--- src/rtl/counter_jk_bist.sv ---
// Run controller and self-checker for the 3-bit JK up-counter (binary/Gray).
// Holds the counter in reset when idle, runs it for a latched length and scores every count.
module counter_jk_bist (
  input  logic       clk,
  input  logic       reset,
  input  logic       start,
  input  logic       mode_sel,
  input  logic [3:0] run_len,
  input  logic [2:0] ctr_count,
  output logic       ctr_reset,
  output logic       ctr_mode,
  output logic       busy,
  output logic       done,
  output logic       pass,
  output logic [2:0] snap,
  output logic [3:0] err_cnt
);

  typedef enum logic [1:0] {IDLE, CLEAR, RUN, CHECK} state_e;

  state_e     state_q, state_d;
  logic       mode_q, mode_d;
  logic [3:0] len_q, len_d;
  logic [3:0] k_q, k_d;
  logic [3:0] err_q, err_d;
  logic [2:0] exp_q, exp_d;
  logic [2:0] snap_q, snap_d;
  logic       done_q, done_d;
  logic       pass_q, pass_d;

  logic [3:0] eff_len;
  logic       mismatch;
  logic [3:0] err_upd;

  // Reference sequence the counter is expected to follow in each mode.
  function automatic logic [2:0] ref_next(input logic [2:0] c, input logic gray);
    logic [2:0] n;
    if (!gray) begin
      n = c + 3'd1;
    end else begin
      unique case (c)
        3'd0:    n = 3'd1;
        3'd1:    n = 3'd3;
        3'd3:    n = 3'd2;
        3'd2:    n = 3'd6;
        3'd6:    n = 3'd7;
        3'd7:    n = 3'd5;
        3'd5:    n = 3'd4;
        default: n = 3'd0;
      endcase
    end
    return n;
  endfunction

  // Out-of-range lengths (0, 9..15) fall back to a full 8-step run.
  assign eff_len  = (run_len == 4'd0 || run_len > 4'd8) ? 4'd8 : run_len;
  assign mismatch = (ctr_count != exp_q);
  assign err_upd  = (mismatch && err_q != 4'hF) ? err_q + 4'd1 : err_q;

  always_comb begin
    state_d = state_q;
    mode_d  = mode_q;
    len_d   = len_q;
    k_d     = k_q;
    err_d   = err_q;
    exp_d   = exp_q;
    snap_d  = snap_q;
    pass_d  = pass_q;
    done_d  = 1'b0;
    unique case (state_q)
      IDLE: begin
        if (start) begin
          mode_d  = mode_sel;
          len_d   = eff_len;
          err_d   = 4'd0;
          pass_d  = 1'b0;
          exp_d   = 3'd0;
          state_d = CLEAR;
        end
      end
      CLEAR: begin
        k_d     = 4'd0;
        state_d = RUN;
      end
      RUN: begin
        err_d = err_upd;
        exp_d = ref_next(exp_q, mode_q);
        k_d   = k_q + 4'd1;
        if (k_q == len_q - 4'd1) state_d = CHECK;
      end
      CHECK: begin
        err_d   = err_upd;
        snap_d  = ctr_count;
        pass_d  = (err_upd == 4'd0);
        done_d  = 1'b1;
        state_d = IDLE;
      end
      default: state_d = IDLE;
    endcase
  end

  always_ff @(posedge clk or negedge reset) begin
    if (!reset) begin
      state_q <= IDLE;
      mode_q  <= 1'b0;
      len_q   <= 4'd0;
      k_q     <= 4'd0;
      err_q   <= 4'd0;
      exp_q   <= 3'd0;
      snap_q  <= 3'd0;
      pass_q  <= 1'b0;
      done_q  <= 1'b0;
    end else begin
      state_q <= state_d;
      mode_q  <= mode_d;
      len_q   <= len_d;
      k_q     <= k_d;
      err_q   <= err_d;
      exp_q   <= exp_d;
      snap_q  <= snap_d;
      pass_q  <= pass_d;
      done_q  <= done_d;
    end
  end

  // Counter runs free only in RUN; CHECK clears it at its closing edge.
  assign ctr_reset = (state_q != RUN);
  assign busy      = (state_q != IDLE);
  assign ctr_mode  = mode_q;
  assign done      = done_q;
  assign pass      = pass_q;
  assign snap      = snap_q;
  assign err_cnt   = err_q;

endmodule

--- config.mk ---
export PLATFORM = asap7
export DESIGN_NAME = counter_jk_bist
export DESIGN_NICKNAME = d
export VERILOG_FILES = /design/src/rtl/counter_jk_bist.sv
export SDC_FILE = /design/constraint.sdc
export NUM_CORES = 1
export LEC_CHECK = 0
export BUFFER_PORTS_ARGS = -buffer_cell BUFx2_ASAP7_75t_R
export CORE_MARGIN = 1
export CORE_UTILIZATION = 38
export CORNER = TC
export DETAILED_ROUTE_END_ITERATION = 10
export GPL_TIMING_DRIVEN = 0
export PLACE_DENSITY_LB_ADDON = 0.05
export SLEW_MARGIN = 20
export SYNTH_ARGS = -nofsm -noshare
export SYNTH_HDL_FRONTEND = slang
export SYNTH_SLANG_ARGS = --single-unit
--- constraint.sdc ---
# times in ps, capacitances in fF
create_clock -name clk -period 530 [get_ports clk]
set_input_delay 106 -clock clk [delete_from_list [all_inputs] [get_ports clk]]
set_output_delay 106 -clock clk [all_outputs]
set_load 2 [all_outputs]
--- asap7_excerpts/config.mk ---
# From asap7/config.mk (excerpt)
# The design's config.mk overrides what is set with ?=.
export DONT_USE_CELLS          = *x1p*_ASAP7* *xp*_ASAP7*
export DONT_USE_CELLS          += SDF* ICG*
export PLACE_DENSITY ?= 0.60
export MIN_ROUTING_LAYER       ?= M2
export MIN_CLK_ROUTING_LAYER   ?= M4
export MAX_ROUTING_LAYER       ?= M7
--- asap7_excerpts/tech.lef ---
# From asap7/lef/asap7_tech_1x_201209.lef (excerpt)
LAYER M1
  TYPE ROUTING ;
  DIRECTION VERTICAL ;
  PITCH 0.036 ;
  WIDTH 0.018 ;
END M1
LAYER M2
  TYPE ROUTING ;
  DIRECTION HORIZONTAL ;
  WIDTH 0.018 ;
  PITCH 0.045 0.036 ;
END M2
LAYER M3
  TYPE ROUTING ;
  DIRECTION VERTICAL ;
  PITCH 0.036 ;
  WIDTH 0.018 ;
END M3
LAYER M4
  TYPE ROUTING ;
  DIRECTION HORIZONTAL ;
  PITCH 0.048 ;
  WIDTH 0.024 ;
END M4
LAYER M5
  TYPE ROUTING ;
  DIRECTION VERTICAL ;
  PITCH 0.048 ;
  WIDTH 0.024 ;
END M5
LAYER M6
  TYPE ROUTING ;
  DIRECTION HORIZONTAL ;
  PITCH 0.064 ;
  WIDTH 0.032 ;
END M6
LAYER M7
  TYPE ROUTING ;
  DIRECTION VERTICAL ;
  PITCH 0.064 ;
  WIDTH 0.032 ;
  TYPE ROUTING ;
  DIRECTION VERTICAL ;
END M7
# From asap7/lef/asap7sc7p5t_28_R_1x_220121a.lef (excerpt)
SITE asap7sc7p5t
  CLASS CORE ;
  SIZE 0.054 BY 0.270 ;
END asap7sc7p5t
--- asap7_excerpts/setRC.tcl ---
# From asap7/setRC.tcl (excerpt)
# Resistance in kohm and capacitance in fF, per um of wire. Final timing uses extracted values instead.
set_layer_rc -layer M2 -resistance 4.62311E-02 -capacitance 1.84542E-01
set_layer_rc -layer M3 -resistance 3.63251E-02 -capacitance 1.53955E-01
set_layer_rc -layer M4 -resistance 2.03083E-02 -capacitance 1.89434E-01
set_layer_rc -layer M5 -resistance 1.93005E-02 -capacitance 1.71593E-01
set_layer_rc -layer M6 -resistance 1.18619E-02 -capacitance 1.76146E-01
set_layer_rc -layer M7 -resistance 1.25311E-02 -capacitance 1.47030E-01
set_wire_rc -signal -resistance 3.23151E-02 -capacitance 1.73323E-01
set_wire_rc -clock -resistance 5.13971E-02 -capacitance 1.44549E-01
--- asap7_excerpts/cells.lib ---
/* An excerpt, not the whole library; the values are those that the flow read. Cells: for some kinds
   of gate, the type with the most total area after synthesis of run 1. Some cells of the worst
   setup path after synthesis of run 1 are included. Delay tables are given for some arcs of that
   path. Of an arc's conditions, only those that set its delay on the path are kept. Units and
   nominal conditions, the same in each file, are given once. Everything else is left out. */
/* asap7/lib/NLDM/asap7sc7p5t_AO_RVT_TT_nldm_211120.lib.gz */
library (asap7sc7p5t_AO_RVT_TT_nldm_211120) {
  delay_model : table_lookup;
  capacitive_load_unit (1,ff);
  leakage_power_unit : "1pW";
  time_unit : "1ps";
  voltage_unit : "1V";
  nom_temperature : 25;
  nom_voltage : 0.7;
  operating_conditions (PVT_0P7V_25C) {
    process : 1;
    temperature : 25;
    voltage : 0.7;
  }
  cell (AO21x1_ASAP7_75t_R) {
    area : 0.08748;
    leakage_power () {
      value : 121.333;
    }
    pin (Y) {
      direction : output;
      function : "(A1 * A2) + (B)";
    }
    pin (A1) {
      direction : input;
      capacitance : 0.556025;
    }
    pin (A2) {
      direction : input;
      capacitance : 0.57002;
    }
    pin (B) {
      direction : input;
      capacitance : 0.570737;
    }
  }
}
/* asap7/lib/NLDM/asap7sc7p5t_INVBUF_RVT_TT_nldm_220122.lib.gz */
library (asap7sc7p5t_INVBUF_RVT_TT_nldm_211120) {
  cell (INVx1_ASAP7_75t_R) {
    area : 0.04374;
    leakage_power () {
      value : 51.1588;
    }
    pin (Y) {
      direction : output;
      function : "!A";
    }
    pin (A) {
      direction : input;
      capacitance : 0.619928;
    }
  }
}
/* asap7/lib/NLDM/asap7sc7p5t_SEQ_RVT_TT_nldm_220123.lib */
library (asap7sc7p5t_SEQ_RVT_TT_nldm_220123) {
  cell (DFFASRHQNx1_ASAP7_75t_R) {
    area : 0.37908;
    leakage_power () {
      value : 288.555;
    }
    pin (QN) {
      direction : output;
      function : "IQN";
    }
    pin (CLK) {
      direction : input;
      capacitance : 0.462899;
    }
    pin (D) {
      direction : input;
      capacitance : 0.561679;
    }
    pin (RESETN) {
      direction : input;
      capacitance : 0.73979;
    }
    pin (SETN) {
      direction : input;
      capacitance : 1.07945;
    }
    ff (IQN,IQNN) {
      clear : "!SETN";
      clocked_on : "CLK";
      next_state : "!D";
      preset : "!RESETN";
    }
  }
}
/* asap7/lib/NLDM/asap7sc7p5t_SIMPLE_RVT_TT_nldm_211120.lib.gz */
library (asap7sc7p5t_SIMPLE_RVT_TT_nldm_211120) {
  lu_table_template (delay_template_7x7_x1) {
    variable_1 : input_net_transition;
    variable_2 : total_output_net_capacitance;
  }
  cell (AND3x2_ASAP7_75t_R) {
    area : 0.10206;
    pin (Y) {
      direction : output;
      function : "(A * B * C)";
      timing () {
        related_pin : "B";
        timing_sense : positive_unate;
        timing_type : combinational;
        cell_rise (delay_template_7x7_x1) {
          index_1 ("5, 10, 20, 40, 80, 160, 320");
          index_2 ("1.44, 2.88, 5.76, 11.52, 23.04, 46.08, 92.16");
          values ( \
            "27.904, 32.1262, 39.1463, 51.4735, 74.7174, 120.482, 211.726", \
            "29.0595, 33.2905, 40.3121, 52.6386, 75.8912, 121.662, 212.906", \
            "31.3807, 35.5937, 42.6091, 54.9426, 78.1903, 123.965, 215.21", \
            "35.785, 40.0174, 47.0362, 59.3252, 82.5819, 128.347, 219.592", \
            "42.7308, 47.1305, 54.3106, 66.9038, 90.23, 136.007, 227.258", \
            "52.5649, 57.1398, 64.5052, 77.1534, 100.608, 146.65, 237.858", \
            "66.2112, 71.3897, 79.162, 92.08, 115.594, 161.449, 252.999" \
          );
        }
      }
    }
    pin (A) {
      direction : input;
      capacitance : 0.590458;
    }
    pin (B) {
      direction : input;
      capacitance : 0.550805;
    }
    pin (C) {
      direction : input;
      capacitance : 0.584114;
    }
  }
  cell (OR3x1_ASAP7_75t_R) {
    area : 0.08748;
    pin (Y) {
      direction : output;
      function : "(A) + (B) + (C)";
      timing () {
        related_pin : "B";
        timing_sense : positive_unate;
        timing_type : combinational;
        cell_rise (delay_template_7x7_x1) {
          index_1 ("5, 10, 20, 40, 80, 160, 320");
          index_2 ("0.72, 1.44, 2.88, 5.76, 11.52, 23.04, 46.08");
          values ( \
            "13.835, 16.9088, 22.7416, 34.1775, 56.9089, 102.297, 192.989", \
            "15.564, 18.6326, 24.4727, 35.9151, 58.6513, 104.04, 194.734", \
            "18.5964, 21.6863, 27.5411, 39.0138, 61.7936, 107.149, 197.887", \
            "22.7478, 25.8686, 31.7771, 43.2836, 66.0511, 111.463, 202.177", \
            "28.2969, 31.4438, 37.3344, 48.8049, 71.7245, 117.19, 207.858", \
            "35.3496, 38.7073, 44.6286, 56.1119, 78.9543, 124.601, 215.412", \
            "43.5154, 47.1063, 53.3978, 64.7669, 87.5583, 133.073, 224.447" \
          );
        }
      }
    }
    pin (A) {
      direction : input;
      capacitance : 0.591509;
    }
    pin (B) {
      direction : input;
      capacitance : 0.553062;
    }
    pin (C) {
      direction : input;
      capacitance : 0.553348;
    }
  }
  cell (XOR2x2_ASAP7_75t_R) {
    area : 0.16038;
    pin (Y) {
      direction : output;
      function : "(A * !B) + (!A * B)";
      timing () {
        related_pin : "B";
        timing_sense : negative_unate;
        timing_type : combinational;
        when : "A";
        cell_rise (delay_template_7x7_x1) {
          index_1 ("5, 10, 20, 40, 80, 160, 320");
          index_2 ("1.44, 2.88, 5.76, 11.52, 23.04, 46.08, 92.16");
          values ( \
            "32.5345, 36.3248, 42.84, 54.7157, 77.7193, 123.356, 214.509", \
            "34.2749, 38.0655, 44.5554, 56.4433, 79.4343, 125.095, 216.234", \
            "37.7394, 41.5295, 48.0387, 59.902, 82.9035, 128.555, 219.702", \
            "43.6157, 47.4716, 53.9766, 65.8144, 88.7999, 134.452, 225.6", \
            "52.0016, 55.7896, 62.2897, 74.1808, 97.1982, 142.854, 233.986", \
            "63.9462, 67.7605, 74.2719, 86.1931, 109.219, 154.952, 246.014", \
            "81.2097, 85.0174, 91.5746, 103.507, 126.559, 172.199, 263.328" \
          );
        }
      }
    }
    pin (A) {
      direction : input;
      capacitance : 0.920837;
    }
    pin (B) {
      direction : input;
      capacitance : 0.972031;
    }
  }
}
### Word-level counts from Yosys, hierarchy flattened

Cells that the tools add are included.
W data, S select, Z words.

| cells by class | value |
|---|---|
| add/sub/neg operators | 4 |
| $lt $le $gt $ge | 1 |
| equality and inequality tests | 15 |
| muxes and demuxes | 15 |
| reductions and logical operators | 17 |

Operators with widths:

| operator | count |
|---|---|
| $pmux W3 S7 | 1 |
| $pmux W4 S2 | 2 |
| $mux W4 | 3 |
| $reduce_and A2 Y1 | 5 |
| $reduce_bool A2 Y1 | 5 |
| $eq A3 B3 Y1 const B | 3 |
| $add A4 B1 Y4 const B | 2 |
| $logic_not A4 Y1 | 2 |
| $pmux W2 S4 | 1 |
| $eq A3 B2 Y1 const B | 2 |
| $mux W3 | 2 |
| $ne A2 B2 Y1 const B | 3 |
| $pmux W3 S2 | 1 |
| $eq A2 B2 Y1 const B | 2 |
| $eq A4 B4 Y1 | 1 |
| $gt A4 B4 Y1 const B | 1 |
| $mux W2 | 2 |
| $ne A4 B4 Y1 const B | 1 |
| $sub A4 B1 Y4 const B | 1 |
| $add A3 B1 Y3 const B | 1 |
| $eq A3 B1 Y1 const B | 1 |
| $logic_not A3 Y1 | 1 |
| $ne A3 B3 Y1 | 1 |
| $eq A2 B1 Y1 const B | 1 |
| 6 further kinds | 7 |

| word-level totals | value |
|---|---|
| register bits after elaboration | 23 |
| bits of input ports | 11 |
| output and inout bits | 12 |
| word-level logic and storage cells | 61 |

### Logic depth before layout (Yosys ltp)

Gate-level depths: netlist of run 1.

| depth | value |
|---|---|
| depth in word-level cells | 5 |
| mapped depth | 6 |

### Worst setup path after synthesis of run 1

No wires, ideal clock.

| timing | value |
|---|---|
| path kind | in2reg |
| start | in ctr_count[0] |
| end | reg err_q[1] (netlist: err_cnt[1]) |
| setup time | 19.7 ps |
| arrival time | 235.5 ps |
| data required time | 510.3 ps |
| setup slack | 274.8 ps |
| stages on the path | 5 |
| path buffers | 0 |
| cell sequence | XOR2x2 > AND3x2 > OR3x1 > OR3x1 > AND3x2 |

| between the ends | value |
|---|---|
| cells in the longest elaborated chain, start to end | 4 |

RTL lines:

| what | line | text |
|---|---|---|
| start, declared | 9 | `input logic [2:0] ctr_count,` |
| $ne A3 B3 Y1 | 57 | `assign mismatch = (ctr_count != exp_q);` |
| $logic_and A1 B1 Y1 | 58 | `assign err_upd = (mismatch && err_q != 4'hF) ? err_q + 4'd1 : err_q;` |
| $mux W4 | 58 |  |
| $pmux W4 S2 | 70 | `unique case (state_q)` |
| end signal, assigned | 118 | `err_q <= err_d;` |
| end, declared | 25 | `logic [3:0] err_q, err_d;` |

No other way between the ends.
A chain may end at the register's enable or synchronous reset.

### Worst setup path after layout of run 1

| timing | value |
|---|---|
| start | reg state_q[1] |
| end | out ctr_reset |

| between the ends | value |
|---|---|
| cells in the longest elaborated chain, start to end | 1 |

RTL lines:

| what | line | text |
|---|---|---|
| start, declared | 21 | `state_e state_q, state_d;` |
| start signal, assigned | 114 | `state_q <= state_d;` |
| $ne A2 B2 Y1 | 127 | `assign ctr_reset = (state_q != RUN);` |
| end, declared | 10 | `output logic ctr_reset,` |

No other way between the ends.

### The excerpt's cells in the synthesized netlist of run 1

Instances and area:

| library cell | count | area (um2) |
|---|---|---|
| DFFASRHQNx1 | 23 | 8.719 |
| AO21x1 | 13 | 1.137 |
| INVx1 | 24 | 1.050 |
| OR3x1 | 11 | 0.962 |
| XOR2x2 | 6 | 0.962 |
| AND3x2 | 2 | 0.204 |
| types not in the excerpt (23) | 67 | 6.823 |
| all cells | 146 | 19.858 |

### Cell delays on the worst setup path before layout of run 1

No wires, ideal clock.

| launch | value |
|---|---|
| path kind | in2reg |
| arrival at the input port | 106.0 ps |

Arc by arc:

| library cell | pins | edge in and out | slew at the input (ps) | fanout | load capacitance (fF) | arc delay (ps) | output arrival (ps) |
|---|---|---|---|---|---|---|---|
| XOR2x2 | B -> Y | fall -> rise | 0.0 | 1 | 0.58 | 28.5 | 134.5 |
| AND3x2 | C -> Y | rise -> rise | 9.9 | 6 | 3.21 | 34.5 | 169.0 |
| OR3x1 | C -> Y | rise -> rise | 22.3 | 2 | 1.53 | 23.1 | 192.2 |
| OR3x1 | B -> Y | rise -> rise | 17.2 | 1 | 0.55 | 17.0 | 209.2 |
| AND3x2 | B -> Y | rise -> rise | 9.2 | 1 | 0.56 | 26.3 | 235.5 |

| end of the path | value |
|---|---|
| arrival time | 235.5 ps |
| data required time | 510.3 ps |
| setup slack | 274.8 ps |

==> results of run 1 <==
-- path summary, 6_finish.rpt --
kind,depth (start not counted),endpoint
min reg2reg,1,len_q[3]
min in group asynchronous,1,snap[2]
max in group asynchronous,1,err_cnt[0]
max,3,ctr_reset
min,1,len_q[3]
max reg2reg,5,err_cnt[1]
-- cell families after synthesis --
family	after synthesis	share of synthesized area, %
other cells	1	0.220
xor+xnor	9	7.42
compound gates	33	17.5
buf+inv	32	8.66
simple gates	48	22.2
flops	23	43.9
-- power breakdown --
part	switching [mW]	internal, mW
combinational	0.0858	0.0900
sequential	0.0233	0.0786
clock	0.0152	0.00773
total	0.124	0.176
-- critical path: stages, from the launching register on --
cell and delay, ps:
DFFASRHQNx1 85, INVx1 40, NAND2x1 39, BUFx2 31
-- cell type report --
cell class / instances / area, um^2 / share of cell area, %
plain buffers: 7 / 0.612 / 2.53
clock buffers: 4 / 0.292 / 1.20
inverters: 25 / 1.11 / 4.57
multi-input cells: 90 / 9.37 / 38.7
flip-flops and latches: 23 / 8.72 / 36.0
well taps: 52 / 1.52 / 6.26
tie cells: 23 / 1.01 / 4.15
repair buffers: 22 / 1.60 / 6.62
-- registers in the layout (all words and copies together), names as in the netlist --
name	flops
exp_q	3
ctr_mode	1
err_cnt	4
len_q	4
snap	3
pass	1
state_q	2
done	1
k_q	4
-- through the flow --
step	std cells	cell area, um^2
floorplan	168	20.8
global placement	242	23.9
detailed placement	242	23.9
CTS	246	24.2
global route	246	24.2
finish	246	24.2
-- routing by layer --
| layer | routed length (um) | global-route usage, % |
|---|---|---|
| M2 | 150 | 12.8 |
| M3 | 154 | 9.66 |
| M4 | 29 | 1.66 |
| M5 | 7 | 1.69 |
| M6 | 0 | 0 |
| M7 | 0 | 0 |
-- layout by cell type, fill, tap and decap left out, types with 3 or more instances in the layout --
cell / instances
XOR2x2: 6
OR4x1: 3
OA21x2: 5
TIEHIx1: 23
AND3x1: 11
NOR2x1: 5
DFFASRHQNx1: 23
OAI22x1: 3
OAI21x1: 4
INVx1: 24
OR3x1: 11
BUFx2: 30
AO21x1: 13
AO32x1: 4
NAND2x1: 8
==> results.tsv, run 1 <==
metric	value	unit
# rows	26	
final core occ	48.1	%
CTS Sinks	23	
Design Power	0.301	mW
Area growth, synth to finish	22.0	%
Die Span Y	9.23	um
Clock Latency Late Sink	48	ps
vias per inst	5.63	
part of the Yosys area used for sequential elements	43.9	%
Die ar.	85.2	um^2
Worst IR Drop VDD	1660	uV
leakage dissipation	15.2	nW
CTS buffer count	3	
iteration-0 DRC count of the detailed router	28	
nature of the critical path endpoint	output port	
DR pass1 iterations	2	
post-route ant nets	0	
most instantiated cells after synthesis	INVx1 (24), DFFASRHQNx1 (23), AO21x1 (13)	
I/O Buffers	22	
Remaining Overflow, GRT	0	
Fin Hold WS	58.4	ps
crit-path max FO	8	
Fillers	295	
Post-synth ARST share	100	%
Post-synth top flop	DFFASRHQNx1	
Seq cells post-synth	23	
Data arrival, critical path	246	ps
RSZ-0062 raised after global routing	false	
GRT Resource Usage Total	5.27	%
global-route wire length before repair	589	um
Worst Setup Start Kind	flop	
setup TNS	0	ps
status	finished clean	
Avg WL per Cell	1.39	um
share of layout cells above drive strength 1	28.4	%
Placer Congestion	0.495	
htree depth	1	
Cell variety after synth	29	
yosys synthesis warning count	1	
post-cts resize count	0	
DRC	0	
DR vias	1386	
Max Buffers Root-to-Sink	2	
top cell type's share of synthesized area	43.9	%
pwr dens	12400	nW/um^2
crit path time final	352	ps
WP data required	424	ps
Synth Cell Area	19.9	um^2
Synth area leaders	DFFASRHQNx1 (44%), AO21x1 (5.7%), INVx1 (5.3%)	
slew margin rel.	68.1	%
Max Cap Viol	0	
Reg clk slew, reported paths	38	ps
Critical path origin	state_q[1]	
core area	50.4	um^2
CTS Root Cell	BUFx2	
CP Class	flop to output port	
Synth Instances	146	
Min-Delay Path Class	flop to flop	
Starting Density	39.4	%
post-CTS setup buffer count	0	
CTS tree	done	
flop2flop setup slack	277	ps
CTS hold repair buffers	0	
Final Hold Viols	0	
DP HPWL	266	um
post-route clock period utilization	66.3	%
Mapped Avg Cell Area	0.136	um^2
total routed wirelength	343	um
Die X-Extent	9.23	um
HP Start	len_q[3]	
nets@finish	206	
largest net degree at the start of global routing	24	
antenna cells	0	
I/O pin count	23	
Clock Skews	4.36	ps
f_max	2840	MHz
Least-Margin Pin Slew	102	ps
most area-hungry cell type in the Yosys netlist	DFFASRHQNx1	
vias in the first global route	1319	
final setup fails	0	
fin. max-slew vios	0	
setup slack at placement	236	ps
final worst setup slack	178	ps
Reg-to-Reg Start	exp_q[0]	
count leader, synth	INVx1	
(Power assumes the default switching activity.)
==> run 2: changes to the inputs <==
- ABC_AREA: default -> 1
- clock period: 530 -> 280 ps (I/O delays scaled with it)
==> results.tsv, run 2 <==
metric	value	unit	change
status	finished clean		
setup TNS	0	ps	unchanged
Cell variety after synth	24		-17%
final setup fails	0		unchanged
Critical path origin	state_q[0]		
core area	53.5	um^2	+6.2%
Post-synth top flop	DFFASRHQNx1		
total routed wirelength	345	um	+0.58%
DR pass1 iterations	2		unchanged
global-route wire length before repair	594	um	+0.85%
share of layout cells above drive strength 1	27.6	%	-0.71 points
nets@finish	211		+2.4%
Reg clk slew, reported paths	40	ps	about the same
I/O pin count	23		unchanged
most area-hungry cell type in the Yosys netlist	DFFASRHQNx1		
crit path time final	271	ps	
Min-Delay Path Class	input port to async pin		
CTS Root Cell	BUFx2		
leakage dissipation	15.8	nW	+4.4%
f_max	3690	MHz	
Seq cells post-synth	23		unchanged
Die ar.	88.3	um^2	+3.7%
Final Hold Viols	0		unchanged
RSZ-0062 raised after global routing	false		
I/O Buffers	22		unchanged
Area growth, synth to finish	22.2	%	
multi-input logic area	10.2	um^2	+8.4%
Data arrival, critical path	215	ps	-31 ps
top cell type's share of synthesized area	41.9	%	-2.0 points
Die X-Extent	9.40	um	+1.8%
Worst IR Drop VDD	3660	uV	+120%
largest net degree at the start of global routing	24		unchanged
Mapped Avg Cell Area	0.138	um^2	+1.2%
WP data required	224	ps	-200 ps
CP cell instances	BUFx6f > INVx1 > NOR2x2 > INVx1 > BUFx2		
antenna cells	0		unchanged
DRC	0		unchanged
count leader, synth	INVx1		
Synth area leaders	DFFASRHQNx1 (42%), NOR2x1 (7.2%), INVx1 (5.7%)		
post-route ant nets	0		unchanged
most frequent cells in the layout	INVx1 (27), BUFx2 (26), DFFASRHQNx1 (23), TIEHIx1 (23), NOR2x1 (16)		
Die Span Y	9.40	um	+1.8%
Clock Skews	4.94	ps	+0.578 ps
slew margin rel.	67.8	%	-0.28 points
Worst path max stage delay	68	ps	-18 ps
crit-path max FO	7		-1
GRT Resource Usage Total	5.19	%	-0.082 points
DR vias	1390		+0.29%
pwr dens	23200	nW/um^2	+87%
yosys synthesis warning count	1		unchanged
CTS tree	done		
flop2flop setup slack	22	ps	-255 ps
setup slack at placement	23.1	ps	-213 ps
final worst setup slack	9.21	ps	-169 ps
Synth Instances	151		+3.4%
most common cell after layout, fill and taps aside	INVx1		
Critical Path Slowest Stage Cell	DFFASRHQNx1		
Max Buffers Root-to-Sink	2		unchanged
Fillers	301		+2.0%
Avg WL per Cell	1.36	um	-2.2%
Remaining Overflow, GRT	0		unchanged
iteration-0 DRC count of the detailed router	16		-43%
Worst Setup Start Kind	flop		
Max Cap Viol	0		unchanged
nature of the critical path endpoint	output port		
part of the Yosys area used for sequential elements	41.9	%	-2.0 points
htree depth	1		unchanged
# rows	27		+3.8%
end of the critical path	ctr_reset		
Clock Latency Late Sink	49	ps	about the same
RR Endpoint	pass		
post-route clock period utilization	96.7	%	
fin. max-slew vios	0		unchanged
Least-Margin Pin Slew	103	ps	+0.890 ps
vias per inst	5.49		-2.5%
R2R depth	7		+2
vias in the first global route	1402		+6.3%
most instantiated cells after synthesis	INVx1 (27), DFFASRHQNx1 (23), NOR2x1 (17)		
CTS hold repair buffers	0		unchanged
Placer Congestion	0.525		+6.2%
CTS buffer count	3		unchanged
Seq. cell area	8.72	um^2	unchanged
Reg-to-Reg Start	exp_q[0]		
Starting Density	38.8	%	-0.55 points
Synth Cell Area	20.8	um^2	+4.7%
Most common cell on crit path	INVx1		
Post-synth ARST share	100	%	unchanged
DP HPWL	271	um	+1.6%
CTS Sinks	23		unchanged
CP Class	flop to output port		
## run 2: changes by cell type after synthesis, sizes merged, moves of 3 or more
cell | before | now
OR3 | 11 | 4
NOR2 | 6 | 17
NAND3 | 0 | 3
AND3 | 13 | 3
INV | 25 | 31
BUF | 7 | 4
XNOR2 | 2 | 5
AOI21 | 2 | 9
NAND2 | 8 | 13
## run 2: how the worst min path moves through the flow
stage | from | end | slack [ps] | cells past startpoint
5_1_grt | reset | err_cnt[0] | 15 | 1
4_1_cts | reset | err_cnt[0] | 16 | 1
3_5_place_dp | len_q[1] | len_q[1] | 65 | 1
3_3_place_gp | len_q[1] | len_q[1] | 65 | 1
6_report | reset | snap[1] | 14 | 1
2_1_floorplan | reset | ctr_mode | 35 | 0
## run 2: repair_timing
| item | CTS | global route |
|---|---|---|
| setup endpoints to repair | 0 | 1 |
| setup buffers | 0 | 0 |
| resized for setup | 0 | 1 |
## run 2: cell families (layout without fill, tap and decap cells)
family          count (synthesis)  in the layout  share of synthesized area [%]
xor+xnor                       13             13                           10.1
simple gates                   43             43                           19.9
compound gates                 36             36                           18.6
buf+inv                        35             61                           9.26
flops                          23             23                           41.9
other cells                     1             23                          0.210
## run 2: per-stage QoR
| step | instance area [um^2] | total power, mW | hold slack [ps] | util, % | instances |
|---|---|---|---|---|---|
| floorplan | 21.8 | 0.481 | 34.8 | - | 173 |
| global placement | 24.9 | 0.532 | 64.9 | 46.6 | 249 |
| detailed placement | 24.9 | 0.537 | 65.3 | 46.6 | 249 |
| CTS | 25.4 | 0.593 | 15.6 | 47.4 | 253 |
| global route | 25.4 | 0.617 | 15.2 | 47.5 | 253 |
| finish | 25.4 | 0.590 | 13.7 | 47.5 | 253 |
## run 2: critical path, delay by kind of cell, from the launching register on
kind	cells	cell delay (ps)
buf+inv	4	77
flops	1	68
simple gates	1	21
## run 2: report_power, final
group          total, mW  internal [mW]  leakage [nW]  switching [mW]
Combinational      0.347          0.166          11.6           0.182
Sequential         0.186          0.145          3.72          0.0411
Clock             0.0562         0.0261         0.512          0.0301
## run 2: per-layer routing
layer / part of all wire [%] / wire length (um) / vias to the layer above / GRT usage [%]
M1: - / - / 547 / -
M2: 41 / 140 / 764 / 11.6
M3: 46 / 160 / 61 / 10.1
M4: 7.8 / 27 / 18 / 1.68
M5: 4.9 / 17 / 0 / 2.00
M6: 0 / 0 / 0 / 0
M7: 0 / 0 / - / 0
## run 2: cell type report
cell class	count	area share, %
buffer	4	2.01
clock buffer	4	1.66
inverter	31	5.57
multi-input combinational	92	40.0
sequential	23	34.3
tap	54	6.20
tie	23	3.96
timing repair buffer	22	6.31
==> run 3: changes to the inputs <==
- CORE_ASPECT_RATIO: default -> 0.8
==> results.tsv, run 3 (synthesis gave the netlist of run 2 again) <==
metric	value	unit	change
crit path time final	268	ps	-2.82 ps
Max Buffers Root-to-Sink	2		unchanged
CP Class	flop to output port		
M2 WL	160	um	+14%
Placer Congestion	0.500		-4.7%
post-route clock period utilization	95.7	%	-1.0 points
I/O Buffers	22		unchanged
vias in the first global route	1269		-9.5%
Die X-Extent	10.3	um	+9.3%
DP HPWL	273	um	+1.0%
DR vias	1360		-2.2%
CTS Sinks	23		unchanged
Die Span Y	8.62	um	-8.3%
crit-path max FO	7		unchanged
largest net degree at the start of global routing	24		unchanged
post-route ant nets	0		unchanged
global-route wire length before repair	565	um	-4.9%
Final Hold Viols	0		unchanged
status	finished clean		
Max Cap Viol	0		unchanged
fin. max-slew vios	0		unchanged
setup TNS	0	ps	unchanged
Avg WL per Cell	1.39	um	+2.1%
Area growth, synth to finish	20.8	%	
Design Power	0.578	mW	-2.0%
slew margin rel.	67.2	%	-0.57 points
nature of the critical path endpoint	output port		
Least-Margin Pin Slew	105	ps	+1.83 ps
Data arrival, critical path	212	ps	-3 ps
Min-Delay Path Class	input port to async pin		
Worst Setup Start Kind	flop		
CTS buffer count	3		unchanged
f_max	3730	MHz	+1.1%
CTS tree	done		
Remaining Overflow, GRT	0		unchanged
WP data required	224	ps	about the same
htree depth	1		unchanged
RSZ-0062 raised after global routing	false		
M3 routed WL	148	um	-7.5%
Clock Latency Late Sink	49	ps	about the same
I/O pin count	23		unchanged
iteration-0 DRC count of the detailed router	32		+16
Reg clk slew, reported paths	39	ps	about the same
vias per inst	5.51		+0.22%
post-cts resize count	0		unchanged
Clock Skews	4.04	ps	-0.902 ps
leakage dissipation	15.6	nW	-1.5%
most frequent cells in the layout	INVx1 (27), BUFx2 (27), DFFASRHQNx1 (23), TIEHIx1 (23), NOR2x1 (16)		
# rows	24		-11%
final setup fails	0		unchanged
CTS hold repair buffers	0		unchanged
nets@finish	211		unchanged
total routed wirelength	344	um	-0.29%
antenna cells	0		unchanged
Die ar.	88.5	um^2	+0.21%
core area	53.2	um^2	-0.65%
pwr dens	23000	nW/um^2	-0.85%
Starting Density	39.1	%	+0.26 points
post-CTS setup buffer count	0		unchanged
CTS Root Cell	BUFx2		
top layer reached by signal wires	M5		
M4 Routed Length	18	um	-33%
DRC	0		unchanged
Worst IR Drop VDD	4390	uV	+20%
DR pass1 iterations	2		unchanged
share of layout cells above drive strength 1	27.6	%	unchanged
GRT Resource Usage Total	4.97	%	-0.22 points
-- run 3: cell count changes in the layout (fill, tap and decap cells not counted) --
cell	before	now
BUFx10	1	0
BUFx2	26	27
-- run 3: final cells by class --
class | instances | area (um^2)
Sequential cell | 23 | 8.72
Tap cell | 48 | 1.40
Clock buffer | 4 | 0.292
Timing Repair Buffer | 22 | 1.60
Multi-Input combinational cell | 92 | 10.2
Fill cell | 276 | 28.1
Tie cell | 23 | 1.01
Inverter | 31 | 1.41
Buffer | 4 | 0.510
-- run 3: path summary, 6_finish.rpt --
kind                             from   endpoint  slack (ps)  depth (start not counted)
max reg2reg                  exp_q[0]       pass          21                          7
min in group clk             mode_sel   ctr_mode          20                          2
min                             reset    snap[1]          15                          1
min reg2reg                  len_q[1]   len_q[1]          63                          1
max in group asynchronous       reset     k_q[2]         238                          1
max                        state_q[0]  ctr_reset          12                          5
-- run 3: worst max-delay path, cell delays in order, from the launching register on --
cell and delay [ps]:
DFFASRHQNx1 67, BUFx6f 25, INVx1 18, NOR2x2 20
INVx1 12, BUFx2 21
-- run 3: through the flow --
| stage | hold slack (ps) | setup slack [ps] | cell area [um^2] | utilization, % | cells |
|---|---|---|---|---|---|
| 2_1_floorplan | 34.8 | 39.7 | 21.8 | - | 173 |
| 3_3_place_gp | 65.0 | 27.5 | 24.8 | 46.5 | 243 |
| 3_5_place_dp | 66.1 | 25.1 | 24.8 | 46.5 | 243 |
| 4_1_cts | 14.3 | 4.29 | 25.0 | 47.1 | 247 |
| 5_1_grt | 15.3 | 0.458 | 25.1 | 47.2 | 247 |
| 6_report | 14.6 | 12.0 | 25.1 | 47.2 | 247 |
-- run 3: layer usage --
metal  GRT usage [%]  vias to the layer above
M2              11.9                      729
M5              1.75                        0
M3              8.85                       65
M7                 0                        -
M6                 0                        0
M4              1.85                       18
M1                 -                      548
-- run 3: where the power goes --
group	total, mW	internal [mW]	switching (mW)
logic	0.347	0.166	0.182
registers	0.186	0.145	0.0411
clock network	0.0440	0.0146	0.0293
